<file path="src/rtl/instr_sequencer_if.sv">
// Fetch/data memory handshake and datapath strobe bundle for instr_sequencer.
// master = sequencer side, slave = memory/datapath environment side.
interface instr_sequencer_if;
  logic        start;
  logic        imem_req;
  logic        imem_ack;
  logic [31:0] imem_rdata;
  logic        dmem_req;
  logic        dmem_we;
  logic        dmem_ack;
  logic [31:0] instr;
  logic        imm_control;
  logic        alu_src_imm;
  logic        rf_we;
  logic        pc_we;
  logic        busy;
  logic        retired;
  logic        illegal;
  logic [31:0] instret;

  modport master (
    input  start, imem_ack, imem_rdata, dmem_ack,
    output imem_req, dmem_req, dmem_we, instr,
    output imm_control, alu_src_imm, rf_we, pc_we,
    output busy, retired, illegal, instret
  );

  modport slave (
    output start, imem_ack, imem_rdata, dmem_ack,
    input  imem_req, dmem_req, dmem_we, instr,
    input  imm_control, alu_src_imm, rf_we, pc_we,
    input  busy, retired, illegal, instret
  );
endinterface

</file>
<file path="src/rtl/instr_sequencer.sv">
// Multi-cycle RV32 instruction sequencer: fetch, decode, exec, mem, wb, trap.
// Define CUSTOM_ADUQ_EN to accept custom-0 opcode 0001011 as an R-type.
module instr_sequencer (
  input  logic                  clk,
  input  logic                  reset,
  instr_sequencer_if.master     bus
);
  localparam logic [2:0] S_IDLE   = 3'd0;
  localparam logic [2:0] S_FETCH  = 3'd1;
  localparam logic [2:0] S_DECODE = 3'd2;
  localparam logic [2:0] S_EXEC   = 3'd3;
  localparam logic [2:0] S_MEM    = 3'd4;
  localparam logic [2:0] S_WB     = 3'd5;
  localparam logic [2:0] S_TRAP   = 3'd6;

  localparam logic [2:0] C_R    = 3'd0;
  localparam logic [2:0] C_I    = 3'd1;
  localparam logic [2:0] C_JALR = 3'd2;
  localparam logic [2:0] C_JAL  = 3'd3;
  localparam logic [2:0] C_LW   = 3'd4;
  localparam logic [2:0] C_SW   = 3'd5;
  localparam logic [2:0] C_BEQ  = 3'd6;
  localparam logic [2:0] C_ILL  = 3'd7;

  logic [2:0]  r_state;
  logic [2:0]  r_cls;
  logic [31:0] r_instr;
  logic [31:0] r_instret;
  logic        r_illegal;

  logic [6:0]  w_op;
  logic [2:0]  w_cls;
  logic [2:0]  w_after;
  logic        w_wb;
  logic        w_beq_ret;
  logic        w_sw_ret;
  logic        w_retired;

  assign w_op = r_instr[6:0];

  always_comb begin
    w_cls = C_ILL;
    unique case (1'b1)
      (w_op == 7'b0110011): w_cls = C_R;
      (w_op == 7'b0010011),
      (w_op == 7'b0110111),
      (w_op == 7'b0010111): w_cls = C_I;
      (w_op == 7'b1100111): w_cls = C_JALR;
      (w_op == 7'b1101111): w_cls = C_JAL;
      (w_op == 7'b0000011): w_cls = C_LW;
      (w_op == 7'b0100011): w_cls = C_SW;
      (w_op == 7'b1100011): w_cls = C_BEQ;
`ifdef CUSTOM_ADUQ_EN
      (w_op == 7'b0001011): w_cls = C_R;
`endif
      default:              w_cls = C_ILL;
    endcase
  end

  // start is re-sampled only at retire, so dropping it never aborts
  assign w_after   = bus.start ? S_FETCH : S_IDLE;
  assign w_wb      = (r_state == S_WB);
  assign w_beq_ret = (r_state == S_EXEC) && (r_cls == C_BEQ);
  assign w_sw_ret  = (r_state == S_MEM) && (r_cls == C_SW)
                   && bus.dmem_ack;
  assign w_retired = w_wb || w_beq_ret || w_sw_ret;

  always_ff @(posedge clk) begin
    if (reset) begin
      r_state   <= S_IDLE;
      r_cls     <= C_R;
      r_instr   <= 32'd0;
      r_instret <= 32'd0;
      r_illegal <= 1'b0;
    end else begin
      r_instret <= r_instret + {31'd0, w_retired};
      unique case (r_state)
        S_IDLE: begin
          if (bus.start) r_state <= S_FETCH;
        end
        S_FETCH: begin
          if (bus.imem_ack) begin
            r_instr <= bus.imem_rdata;
            r_state <= S_DECODE;
          end
        end
        S_DECODE: begin
          r_cls <= w_cls;
          if (w_cls == C_ILL) begin
            r_illegal <= 1'b1;
            r_state   <= S_TRAP;
          end else begin
            r_state <= S_EXEC;
          end
        end
        S_EXEC: begin
          if (r_cls == C_BEQ)
            r_state <= w_after;
          else if (r_cls == C_LW || r_cls == C_SW)
            r_state <= S_MEM;
          else
            r_state <= S_WB;
        end
        S_MEM: begin
          if (bus.dmem_ack)
            r_state <= (r_cls == C_SW) ? w_after : S_WB;
        end
        S_WB:    r_state <= w_after;
        S_TRAP:  r_state <= S_TRAP;
        default: r_state <= S_IDLE;
      endcase
    end
  end

  assign bus.busy        = (r_state != S_IDLE) && (r_state != S_TRAP);
  assign bus.imem_req    = (r_state == S_FETCH);
  assign bus.imm_control = (r_state == S_DECODE);
  assign bus.alu_src_imm = (r_state == S_EXEC) && (r_cls != C_R)
                         && (r_cls != C_BEQ);
  assign bus.dmem_req    = (r_state == S_MEM);
  assign bus.dmem_we     = (r_state == S_MEM) && (r_cls == C_SW);
  assign bus.rf_we       = w_wb;
  assign bus.pc_we       = w_retired;
  assign bus.retired     = w_retired;
  assign bus.instr       = r_instr;
  assign bus.illegal     = r_illegal;
  assign bus.instret     = r_instret;
endmodule

</file>
<file path="src/flat_wrapper.sv">
// flat-port wrapper written by rule: the top's interface ports become plain ports
module instr_sequencer_flat 
  (clk, reset, bus_start, bus_imem_ack, bus_imem_rdata, bus_dmem_ack, bus_imem_req, bus_dmem_req, bus_dmem_we, bus_instr, bus_imm_control, bus_alu_src_imm, bus_rf_we, bus_pc_we, bus_busy, bus_retired, bus_illegal, bus_instret);
  instr_sequencer_if bus_i ();
  input  logic clk;
  input  logic reset;
  input wire logic [$bits(bus_i.start)-1:0] bus_start;
  input wire logic [$bits(bus_i.imem_ack)-1:0] bus_imem_ack;
  input wire logic [$bits(bus_i.imem_rdata)-1:0] bus_imem_rdata;
  input wire logic [$bits(bus_i.dmem_ack)-1:0] bus_dmem_ack;
  output wire logic [$bits(bus_i.imem_req)-1:0] bus_imem_req;
  output wire logic [$bits(bus_i.dmem_req)-1:0] bus_dmem_req;
  output wire logic [$bits(bus_i.dmem_we)-1:0] bus_dmem_we;
  output wire logic [$bits(bus_i.instr)-1:0] bus_instr;
  output wire logic [$bits(bus_i.imm_control)-1:0] bus_imm_control;
  output wire logic [$bits(bus_i.alu_src_imm)-1:0] bus_alu_src_imm;
  output wire logic [$bits(bus_i.rf_we)-1:0] bus_rf_we;
  output wire logic [$bits(bus_i.pc_we)-1:0] bus_pc_we;
  output wire logic [$bits(bus_i.busy)-1:0] bus_busy;
  output wire logic [$bits(bus_i.retired)-1:0] bus_retired;
  output wire logic [$bits(bus_i.illegal)-1:0] bus_illegal;
  output wire logic [$bits(bus_i.instret)-1:0] bus_instret;
  assign bus_i.start = bus_start;
  assign bus_i.imem_ack = bus_imem_ack;
  assign bus_i.imem_rdata = bus_imem_rdata;
  assign bus_i.dmem_ack = bus_dmem_ack;
  assign bus_imem_req = bus_i.imem_req;
  assign bus_dmem_req = bus_i.dmem_req;
  assign bus_dmem_we = bus_i.dmem_we;
  assign bus_instr = bus_i.instr;
  assign bus_imm_control = bus_i.imm_control;
  assign bus_alu_src_imm = bus_i.alu_src_imm;
  assign bus_rf_we = bus_i.rf_we;
  assign bus_pc_we = bus_i.pc_we;
  assign bus_busy = bus_i.busy;
  assign bus_retired = bus_i.retired;
  assign bus_illegal = bus_i.illegal;
  assign bus_instret = bus_i.instret;
  instr_sequencer u_core (.clk(clk), .reset(reset), .bus(bus_i));
endmodule
</file>
<file path="config.mk">
export PLATFORM = asap7
export DESIGN_NAME = instr_sequencer_flat
export DESIGN_NICKNAME = d
export VERILOG_FILES = /design/src/rtl/instr_sequencer_if.sv /design/src/rtl/instr_sequencer.sv /design/src/flat_wrapper.sv
export SDC_FILE = /design/constraint.sdc
export NUM_CORES = 1
export LEC_CHECK = 0
export ABC_AREA = 0
export ABC_CLOCK_PERIOD_IN_PS = 530
export BUFFER_PORTS_ARGS = -buffer_cell BUFx4_ASAP7_75t_R
export CAP_MARGIN = 20
export CORE_ASPECT_RATIO = 2
export CORE_MARGIN = 1.2
export CORE_UTILIZATION = 30
export CORNER = WC
export DETAILED_ROUTE_END_ITERATION = 7
export PLACE_DENSITY = 0.57
export SETUP_SLACK_MARGIN = 40.0
export SYNTH_ARGS = -nofsm -noshare
export SYNTH_HDL_FRONTEND = slang
export SYNTH_SLANG_ARGS = --single-unit
export TNS_END_PERCENT = 10
</file>
<file path="constraint.sdc">
# times in ps, capacitances in fF
create_clock -name clk -period 530 [get_ports clk]
set_input_delay 26.5 -clock clk [delete_from_list [all_inputs] [get_ports clk]]
set_output_delay 26.5 -clock clk [all_outputs]
set_load 3 [all_outputs]
</file>
==> results of run 1 <==
cell type report:
| cell class | count | area [um2] |
|---|---|---|
| Sequential cell | 71 | 20.7 |
| Timing Repair Buffer | 174 | 16.0 |
| Inverter | 83 | 3.66 |
| Multi-Input combinational cell | 271 | 28.3 |
| Fill cell | 956 | 115 |
| Tap cell | 144 | 4.20 |
| Clock inverter | 1 | 0.0729 |
| Clock buffer | 14 | 1.81 |
sequential cells by signal (all words and copies together), names as in the netlist:
name,cells
u_core.bus.illegal,1
u_core.r_state,3
u_core.r_cls,3
u_core.bus.instr,32
u_core.bus.instret,32
worst max-delay path: stages (launching register included):
cell and delay, ps:
DFFHQNx1 109, OR4x1 67, OR5x1 72, OR5x1 78, AO211x2 52, OR4x1 71, NAND2x2 19
Yosys cell counts:
library cell / n
XNOR2x1: 1
OA21x2: 24
OR5x2: 1
OAI21x1: 9
AOI21x1: 7
AO22x1: 1
BUFx6f: 3
AO21x1: 47
XOR2x2: 1
AOI211x1: 3
OR5x1: 8
DFFHQNx1: 71
OR4x1: 22
BUFx2: 58
AO221x1: 2
OA211x2: 39
AND3x1: 22
NAND2x2: 2
NOR2x1: 13
OR3x1: 26
AND5x1: 5
INVx1: 83
BUFx4f: 1
NAND2x1: 8
NOR3x1: 2
AND4x1: 1
AO31x2: 2
OA22x2: 1
BUFx3: 6
AND2x2: 9
XNOR2x2: 6
AO211x2: 1
OR2x2: 7
OR4x2: 1
logic make-up after synthesis:
kind of cell              Yosys count  share of synthesized area
DFF                                71                      0.358
xor gates and xnor gates            8                     0.0224
and+or+nand+nor                   127                      0.210
buffers and inverters             151                      0.154
AOI/OAI and AO/OA                 136                      0.255
power groups by stage:
stage	combinational, mW	sequential (mW)	clock, mW
floorplan	0.145	0.170	0
finish	0.184	0.166	0.0945
global route	0.193	0.167	0.100
detailed placement	0.178	0.172	0
global placement	0.177	0.172	0
CTS	0.183	0.167	0.0964
through the flow:
step | power (mW) | instances | setup slack (ps) | cell area (um2)
floorplan | 0.315 | 493 | 56.2 | 57.9
global placement | 0.349 | 706 | 44.2 | 70.0
detailed placement | 0.350 | 706 | 35.6 | 70.0
CTS | 0.446 | 755 | 35.3 | 74.5
global route | 0.460 | 758 | 20.9 | 74.7
finish | 0.444 | 758 | 37.5 | 74.7
worst max-delay path by stage:
stage                                         to  slack (ps)  depth (start not counted)
after floorplan           u_core.bus.instret[30]          56                          6
after global placement    u_core.bus.instret[23]          44                          6
after detailed placement  u_core.bus.instret[19]          36                          6
after CTS                              bus_pc_we          35                          5
after global routing                   bus_pc_we          21                          5
final                     u_core.bus.instret[26]          38                          6
repair_timing:
| item | in CTS | in global routing |
|---|---|---|
| setup buffers | 0 | 2 |
| cloned | 0 | 0 |
| endpoints found under the hold margin | 35 | 1 |
| hold buffers | 34 | 1 |
| resized for setup | 6 | 0 |
| endpoints found under the setup margin | 6 | 8 |
metal layers:
metal | routed length (um) | track usage | vias up
M1 | - | - | 1890
M2 | 492 | 0.119 | 2481
M3 | 792 | 0.150 | 258
M4 | 153 | 0.0313 | 44
M5 | 38 | 0.0201 | 0
M6 | 0 | 0 | 0
M7 | 0 | 0 | -
==> run_results.csv, run 1 <==
group,metric,value,unit
sta,setup_viol,0,
floorplanning,ioPinCount,111,
sta,fin_crit_sh,0.929,
grt,grt_start_max_net_pins,37,
routing,drtAntennaViolNets,0,
floorplanning,fp.dieH,22.0,um
status,status,"finished, final reports clean",
routing,drtIter0Drc,57,
setup_path,arrival,563,ps
floorplanning,rows,72,
power,intPower,0.304,mW
clock_tree,clock_path_buffers,2,
layout,fin_nets,647,
synth,yosys_register_bits,71,
power,net-switching-power,0.139,mW
power,comb_power_share,0.413,
layout,num_antenna_cells,0,
sta,finalSetupTns,0,ps
routing,wirelength,1.48,mm
sta,finalClockSkew,7.04,ps
setup_path,crit_path_start,"u_core.bus.instret[21]",
sta,report.final.slew_viol_count,0,
setup_path,cp.required,600,ps
setup_path,r2r_cells,6,
setup_path,r2r_setup_slack,38,ps
sta,worstMarginPinSlew,170,ps
sta,relSlewSlack,0.468,
hold_path,min_to,"u_core.bus.instr[0]",
setup_path,critPathCaptureType,"flop",
floorplanning,die_width,12.2,um
synth,synth_nets,530,
setup_path,r2r-end,"u_core.bus.instret[26]",
grt,grt_pass1_vias,4633,
routing,via_per_inst,6.16,
place,post-dp-hpwl,1.15,mm
floorplanning,start_util,0.305,
routing,drtPass1Iterations,4,
power,vdd_drop_max,1.52,mV
clock_tree,clock-sinks,71,
sta,fmax,2030,MHz
clock_tree,cts_tree,"done",
synth,syn_avg_cell_area,0.117,um2
power,seqPwrFrac,0.374,
synth,syn_area,57.9,um2
setup_path,startpoint_type,"flop",
layout,postLayoutCoreUtil,0.393,
synth,syn_inst,493,
hold_path,min-delay-start,"bus_imem_rdata[0]",
place,port_buffers,110,
clock_tree,cts.reportedPaths.clkPinSlew,37,ps
clock_tree,cts_root_buf,"BUFx4",
synth,synth_top_area_frac,0.358,
synth,synth.area.top_cells,"DFFHQNx1, OA211x2, BUFx2",
setup_path,path_max_fanout,5,
clock_tree,htreeDepth,3,
clock_tree,clock_latency,92,ps
synth,ys_seq_area_frac,0.358,
setup_path,crit_type,"flop to flop",
routing,drc,0,
routing,wire_per_inst,1.95,um
sta,grt_setup_unrepaired,"true",
place,gp_congestion,0.559,
power,p_leak,1100,nW
power,sw_frac_of_total,0.313,
clock_tree,numCtsBuffers,9,
layout,drive_gt1_frac,0.467,
sta,timing.final.crit_period,492,ps
sta,holdWs,17.1,ps
power,p_clk_frac,0.213,
synth,synth_cell_type_count,34,
hold_path,holdCritPathClass,"primary input to flop",
sta,hold_violations,0,
grt,grtUsageTotal,0.0665,
grt,grt_pass1_wl,2.29,mm
grt,grt_overflow,0,
synth,synth.largest_area_cell,"DFFHQNx1",
layout,final_cell_mix,"BUFx4, INVx1, DFFHQNx1",
power,power_density,5940,nW/um2
flow_run,cap_violations,0,
hold_path,min_path_cells,3,
floorplanning,dieArea,269,um2
layout,final_common_cell,"BUFx4",
floorplanning,coreArea,190,um2
routing,vias,4673,
synth,yosysWarningCount,1,
setup_path,r2r-start,"u_core.bus.instret[21]",
layout,syn2layout_area_growth,29.1,%
No activity file was read; power rests on OpenSTA's default activity.
==> run 2, diff against run 1 <==
--- a/config.mk
+++ b/config.mk
@@ -11,10 +11,10 @@
 export CAP_MARGIN = 20
 export CORE_ASPECT_RATIO = 2
 export CORE_MARGIN = 1.2
-export CORE_UTILIZATION = 30
+export CORE_UTILIZATION = 50
 export CORNER = WC
 export DETAILED_ROUTE_END_ITERATION = 7
-export PLACE_DENSITY = 0.57
+export PLACE_DENSITY = 0.82
 export SETUP_SLACK_MARGIN = 40.0
 export SYNTH_ARGS = -nofsm -noshare
 export SYNTH_HDL_FRONTEND = slang
==> run 2 against run 1 <==
  * First-iteration DRC count rose by 60%
  * Clock power rose by 3.1%
  * Global-route usage rose by 3.1 points
  * Largest cell class unchanged
  * Setup slack got worse by 2.0 ps
  * Sequential share of layout area rose by 0.35 points
  * Register-to-register slack got worse by 2 ps
  * Combinational power barely moved
  * Clock skew rose by 0.15 ps
  * Routed wire length fell by 4.7%
  * Flip-flop and latch count did not move
  * Non-clock buffer count did not move
==> run_results.csv, run 2 (synthesis gave the netlist of run 1 again) <==
group,metric,value,unit
routing,drtIter0Drc,91,
layout,final_cell_mix,"BUFx4, INVx1, DFFHQNx1",
clock_tree,cts_root_buf,"BUFx4",
hold_path,min_path_cells,3,
hold_path,holdCritPathClass,"primary input to flop",
sta,setup_viol,0,
layout,final_cells,725,
clock_tree,htreeDepth,3,
clock_tree,clock_latency,93,ps
layout,final_common_cell,"BUFx4",
grt,grtUsageTotal,0.0974,
setup_path,path_max_fanout,5,
routing,wirelength,1.41,mm
sta,timing.final.crit_period,494,ps
sta,report.final.slew_viol_count,0,
floorplanning,fp.dieH,17.6,um
place,gp_congestion,0.599,
setup_path,r2r-start,"u_core.bus.instret[12]",
power,power_density,6050,nW/um2
grt,grt_overflow,0,
sta,fin_crit_sh,0.933,
setup_path,r2r_setup_slack,36,ps
setup_path,crit_top_cell,"OR4x1",
setup_path,setup.worst_path.end,"u_core.bus.instret[30]",
clock_tree,cts_tree,"done",
power,p_leak,1100,nW
clock_tree,clock_path_buffers,2,
power,p_clk_frac,0.218,
floorplanning,coreArea,112,um2
sta,hold_violations,0,
setup_path,path_cells,"OR4x1 > OR3x1 > OR5x1 > AO211x2 > OR4x1 > NAND2x2",
sta,fmax,2020,MHz
floorplanning,rows,55,
clock_tree,clock-sinks,71,
routing,drtPass1Iterations,4,
setup_path,critPathCaptureType,"flop",
sta,relSlewSlack,0.456,
power,intPower,0.304,mW
power,vdd_drop_max,2.26,mV
layout,syn2layout_area_growth,27.5,%
floorplanning,die_width,10.0,um
setup_path,r2r-end,"u_core.bus.instret[30]",
setup_path,cpPeakStageDelay,109,ps
setup_path,cp.required,600,ps
power,seqPwrFrac,0.372,
sta,grt_setup_unrepaired,"true",
grt,grt_pass1_wl,2.22,mm
routing,wire_per_inst,1.94,um
routing,vias,4826,
setup_path,r2r_cells,6,
status,status,"finished, final reports clean",
floorplanning,dieArea,176,um2
routing,drtAntennaViolNets,0,
layout,drive_gt1_frac,0.465,
floorplanning,ioPinCount,111,
power,sw_frac_of_total,0.316,
power,net-switching-power,0.141,mW
clock_tree,numCtsBuffers,9,
flow_run,cap_violations,0,
routing,drc,0,
grt,grt_start_max_net_pins,37,
layout,num_antenna_cells,0,
sta,worstMarginPinSlew,174,ps
grt,grt_pass1_vias,4783,
power,comb_power_share,0.410,
layout,fin_nets,647,
setup_path,crit_path_start,"u_core.bus.instret[12]",
setup_path,startpoint_type,"flop",
sta,finalSetupTns,0,ps
place,port_buffers,110,
setup_path,crit_path_top_delay_cell,"DFFHQNx1",
routing,via_per_inst,6.66,
setup_path,arrival,565,ps
place,post-dp-hpwl,1.06,mm
place,dp_cells,670,
setup_path,crit_type,"flop to flop",
clock_tree,cts.reportedPaths.clkPinSlew,39,ps
sta,finalClockSkew,7.19,ps
floorplanning,start_util,0.515,
-- run 2: power groups by stage --
| stage | clock network (mW) | logic [mW] | registers, mW |
|---|---|---|---|
| final | 0.0974 | 0.183 | 0.166 |
| after global routing | 0.102 | 0.191 | 0.167 |
| after CTS | 0.0981 | 0.181 | 0.166 |
| after detailed placement | 0 | 0.176 | 0.172 |
| after global placement | 0 | 0.174 | 0.172 |
| after floorplan | 0 | 0.145 | 0.170 |
-- run 2: worst min-delay path by stage --
stage / from / slack, ps / to
2_1_floorplan: reset / 44 / u_core.bus.instret[26]
3_3_place_gp: reset / 76 / u_core.bus.instret[25]
3_5_place_dp: reset / 77 / u_core.bus.instret[25]
4_1_cts: reset / 15 / u_core.r_cls[2]
5_1_grt: bus_imem_rdata[7] / 12 / u_core.bus.instr[7]
6_report: bus_imem_rdata[6] / 17 / u_core.bus.instr[6]
-- run 2: critical path, delay by kind of cell (launching register included) --
family | cells | cell delay, ps
AND/OR/NAND/NOR | 5 | 308
flip-flops | 1 | 109
AO/OA/AOI/OAI | 1 | 53
-- run 2: repair_timing --
item / 4_1_cts / 5_1_grt
pin swaps: 1 / 0
endpoints found under the setup margin: 6 / 9
setup buffers: 3 / 2
resized for setup: 4 / 0
gates cloned: 0 / 0
hold buffers: 34 / 0
hold endpoints to repair: 36 / 0
-- run 2: routing by layer --
layer	global-route usage	share of wire	wire length, um	up-vias
M7	0	0	0	-
M6	0	0	0	0
M5	0.0461	0.059	83	0
M4	0.0465	0.11	159	83
M3	0.216	0.53	744	381
M2	0.163	0.30	418	2472
M1	-	-	-	1890
-- run 2: cell type report --
class                   instances  area, um2
well taps                     110       3.21
clock inverters                 3      0.248
fillers                       564       38.5
repair buffers                174       16.0
inverters                      83       3.65
clock buffers                  13       1.75
flip-flops and latches         71       20.7
multi-input cells             271       28.2
-- run 2: through the flow --
step / instance area, um2 / hold WS (ps) / power, mW / worst slack [ps] / utilization
after global placement: 68.9 / 75.6 / 0.346 / 46.6 / 0.614
after detailed placement: 68.9 / 77.0 / 0.348 / 36.7 / 0.614
after global routing: 73.8 / 12.1 / 0.459 / 21.9 / 0.657
final: 73.8 / 16.9 / 0.446 / 35.5 / 0.657
after CTS: 73.6 / 14.6 / 0.445 / 38.8 / 0.656
after floorplan: 57.9 / 43.6 / 0.315 / 56.2 / -
==> run 3, diff against run 2 <==
--- a/config.mk
+++ b/config.mk
@@ -11,10 +11,10 @@
 export CAP_MARGIN = 20
 export CORE_ASPECT_RATIO = 2
 export CORE_MARGIN = 1.2
-export CORE_UTILIZATION = 50
+export CORE_UTILIZATION = 35
 export CORNER = WC
 export DETAILED_ROUTE_END_ITERATION = 7
-export PLACE_DENSITY = 0.82
+export PLACE_DENSITY = 0.64
 export SETUP_SLACK_MARGIN = 40.0
 export SYNTH_ARGS = -nofsm -noshare
 export SYNTH_HDL_FRONTEND = slang
==> run 3 against run 2 <==
  * Via count decreased by 2.5%
  * Critical path depth unchanged
  * Design area increased by 1.5%
  * Register-to-register slack improved by 7 ps
  * Routed wire length increased by 3.3%
  * Sequential power about the same
  * Clock skew increased by 0.59 ps
  * Combinational power about the same
  * Power increased by 3.8%
  * Setup slack improved by 7.3 ps
==> run_results.csv, run 3 (synthesis gave the netlist of run 1 again) <==
group,metric,value,unit
sta,worstMarginPinSlew,185,ps
routing,drtPass1Iterations,4,
clock_tree,cts_tree,"done",
clock_tree,clock-sinks,71,
setup_path,crit_path_start,"u_core.bus.instret[15]",
place,pre_cts_ws,39.4,ps
sta,finalClockSkew,7.77,ps
floorplanning,start_util,0.360,
floorplanning,die_width,11.5,um
clock_tree,clock_path_buffers,2,
sta,report.final.slew_viol_count,0,
setup_path,crit_top_cell,"OR4x1",
sta,relSlewSlack,0.422,
power,power_density,6180,nW/um2
setup_path,crit_family,"simple AND/OR/NAND/NOR gates",
routing,drtIter0Drc,51,
setup_path,arrival,561,ps
sta,grt_setup_unrepaired,"true",
place,gp_congestion,0.600,
place,port_buffers,110,
layout,postLayoutCoreUtil,0.466,
grt,grt_pass1_wl,2.31,mm
sta,hold_violations,0,
sta,fmax,2050,MHz
grt,grtUsageTotal,0.0751,
power,sw_frac_of_total,0.306,
routing,vias,4705,
sta,holdWs,16.2,ps
sta,timing.final.crit_period,487,ps
power,seqPwrFrac,0.358,
place,post-dp-hpwl,1.14,mm
setup_path,crit_buf_inv,0,
routing,wirelength,1.45,mm
floorplanning,ioPinCount,111,
floorplanning,coreArea,161,um2
power,vdd_drop_max,1.96,mV
hold_path,min-delay-start,"bus_imem_rdata[0]",
routing,wire_per_inst,1.95,um
grt,grt_overflow,0,
setup_path,r2r-start,"u_core.bus.instret[15]",
layout,final_cell_mix,"BUFx4, INVx1, DFFHQNx1",
power,net-switching-power,0.142,mW
grt,grt_start_max_net_pins,35,
sta,fin_crit_sh,0.919,
setup_path,crit_type,"flop to flop",
sta,finalSetupTns,0,ps
setup_path,critPathCaptureType,"flop",
power,p_clk_frac,0.249,
power,comb_power_share,0.392,
flow_run,cap_violations,0,
setup_path,startpoint_type,"flop",
floorplanning,fp.dieH,20.6,um
layout,num_antenna_cells,0,
setup_path,crit_path_top_delay_cell,"DFFHQNx1",
clock_tree,cts_root_buf,"BUFx4",
grt,grt_pass1_vias,4731,
routing,drtAntennaViolNets,0,
layout,num-fill-cells,840,
layout,final_common_cell,"BUFx4",
floorplanning,rows,66,
setup_path,path_cells,"OR4x1 > OR3x1 > OR5x1 > AO211x2 > OR4x1 > NAND2x2",
hold_path,holdCritPathClass,"primary input to flop",
routing,via_per_inst,6.30,
sta,fin_ws,42.8,ps
routing,drc,0,
power,intPower,0.320,mW
status,status,"finished, final reports clean",
clock_tree,htreeDepth,3,
power,p_leak,1120,nW
layout,syn2layout_area_growth,29.5,%
floorplanning,dieArea,237,um2
clock_tree,clock_latency,95,ps
layout,fin_nets,647,
power,power,0.463,mW
clock_tree,numCtsBuffers,9,
clock_tree,cts.reportedPaths.clkPinSlew,37,ps
setup_path,path_max_fanout,5,
sta,setup_viol,0,
setup_path,cp.required,604,ps
setup_path,cpPeakStageDelay,106,ps
layout,drive_gt1_frac,0.467,
==> run 3: cell count changes in the layout (fill, tap and decap cells not counted) <==
cell	before	now
BUFx2	62	61
BUFx24	1	2
BUFx3	1	2
BUFx4f	1	3
BUFx5	2	1
INVx1	82	81
INVx2	1	2
INVx3	2	0
NAND2x1	8	7
NAND2x2	2	3
OR3x1	25	26
OR3x2	1	0
==> run 3: final cells by class <==
type / instances / area, um2 / share of cell area
Inverter: 83 / 3.66 / 0.0489
Tap cell: 132 / 3.85 / 0.0514
Multi-Input combinational cell: 271 / 28.3 / 0.378
Clock inverter: 1 / 0.102 / 0.00136
Timing Repair Buffer: 174 / 16.0 / 0.213
Clock buffer: 15 / 2.35 / 0.0313
Sequential cell: 71 / 20.7 / 0.276
==> run 3: worst paths after layout <==
path                            depth (start not counted)                endpoint  slack (ps)
worst max-delay path                                    6  u_core.bus.instret[30]          43
worst min-delay path                                    3     u_core.bus.instr[0]          16
worst max register to register                          6  u_core.bus.instret[30]          43
worst min register to register                          1         u_core.r_cls[0]          98
==> run 3: worst reg2reg max path: stages, from the launching register on <==
cell      delay [ps]
DFFHQNx1         106
OR4x1             75
OR3x1             64
OR5x1             78
AO211x2           52
OR4x1             73
NAND2x2           21
==> run 3: metrics by stage <==
step	cells	instance area, um2
6_report	747	74.9
5_1_grt	747	74.9
4_1_cts	746	74.8
3_5_place_dp	694	69.6
3_3_place_gp	694	69.6
2_1_floorplan	493	57.9
==> run 3: timing repair <==
| item | 4_1_cts | 5_1_grt |
|---|---|---|
| setup buffers | 2 | 1 |
| resized for setup | 5 | 2 |
| hold endpoints to repair | 38 | 0 |
| hold buffers | 34 | 0 |
| setup endpoints to repair | 7 | 8 |
| pin swaps | 1 | 0 |
==> run 3: power groups by stage <==
| stage | clock network [mW] | registers (mW) | logic (mW) |
|---|---|---|---|
| floorplan | 0 | 0.170 | 0.145 |
| global route | 0.121 | 0.167 | 0.190 |
| global placement | 0 | 0.173 | 0.173 |
| finish | 0.116 | 0.166 | 0.182 |
| CTS | 0.117 | 0.167 | 0.181 |
| detailed placement | 0 | 0.173 | 0.174 |
==> run 3: metal layers <==
| layer | up-vias | routed length [um] | GRT usage | share of wire |
|---|---|---|---|---|
| M1 | 1890 | - | - | - |
| M6 | 0 | 0 | 0 | 0 |
| M4 | 51 | 145 | 0.0321 | 0.10 |
| M5 | 0 | 47 | 0.0259 | 0.032 |
| M2 | 2468 | 464 | 0.130 | 0.32 |
| M3 | 296 | 796 | 0.173 | 0.55 |
| M7 | - | 0 | 0 | 0 |
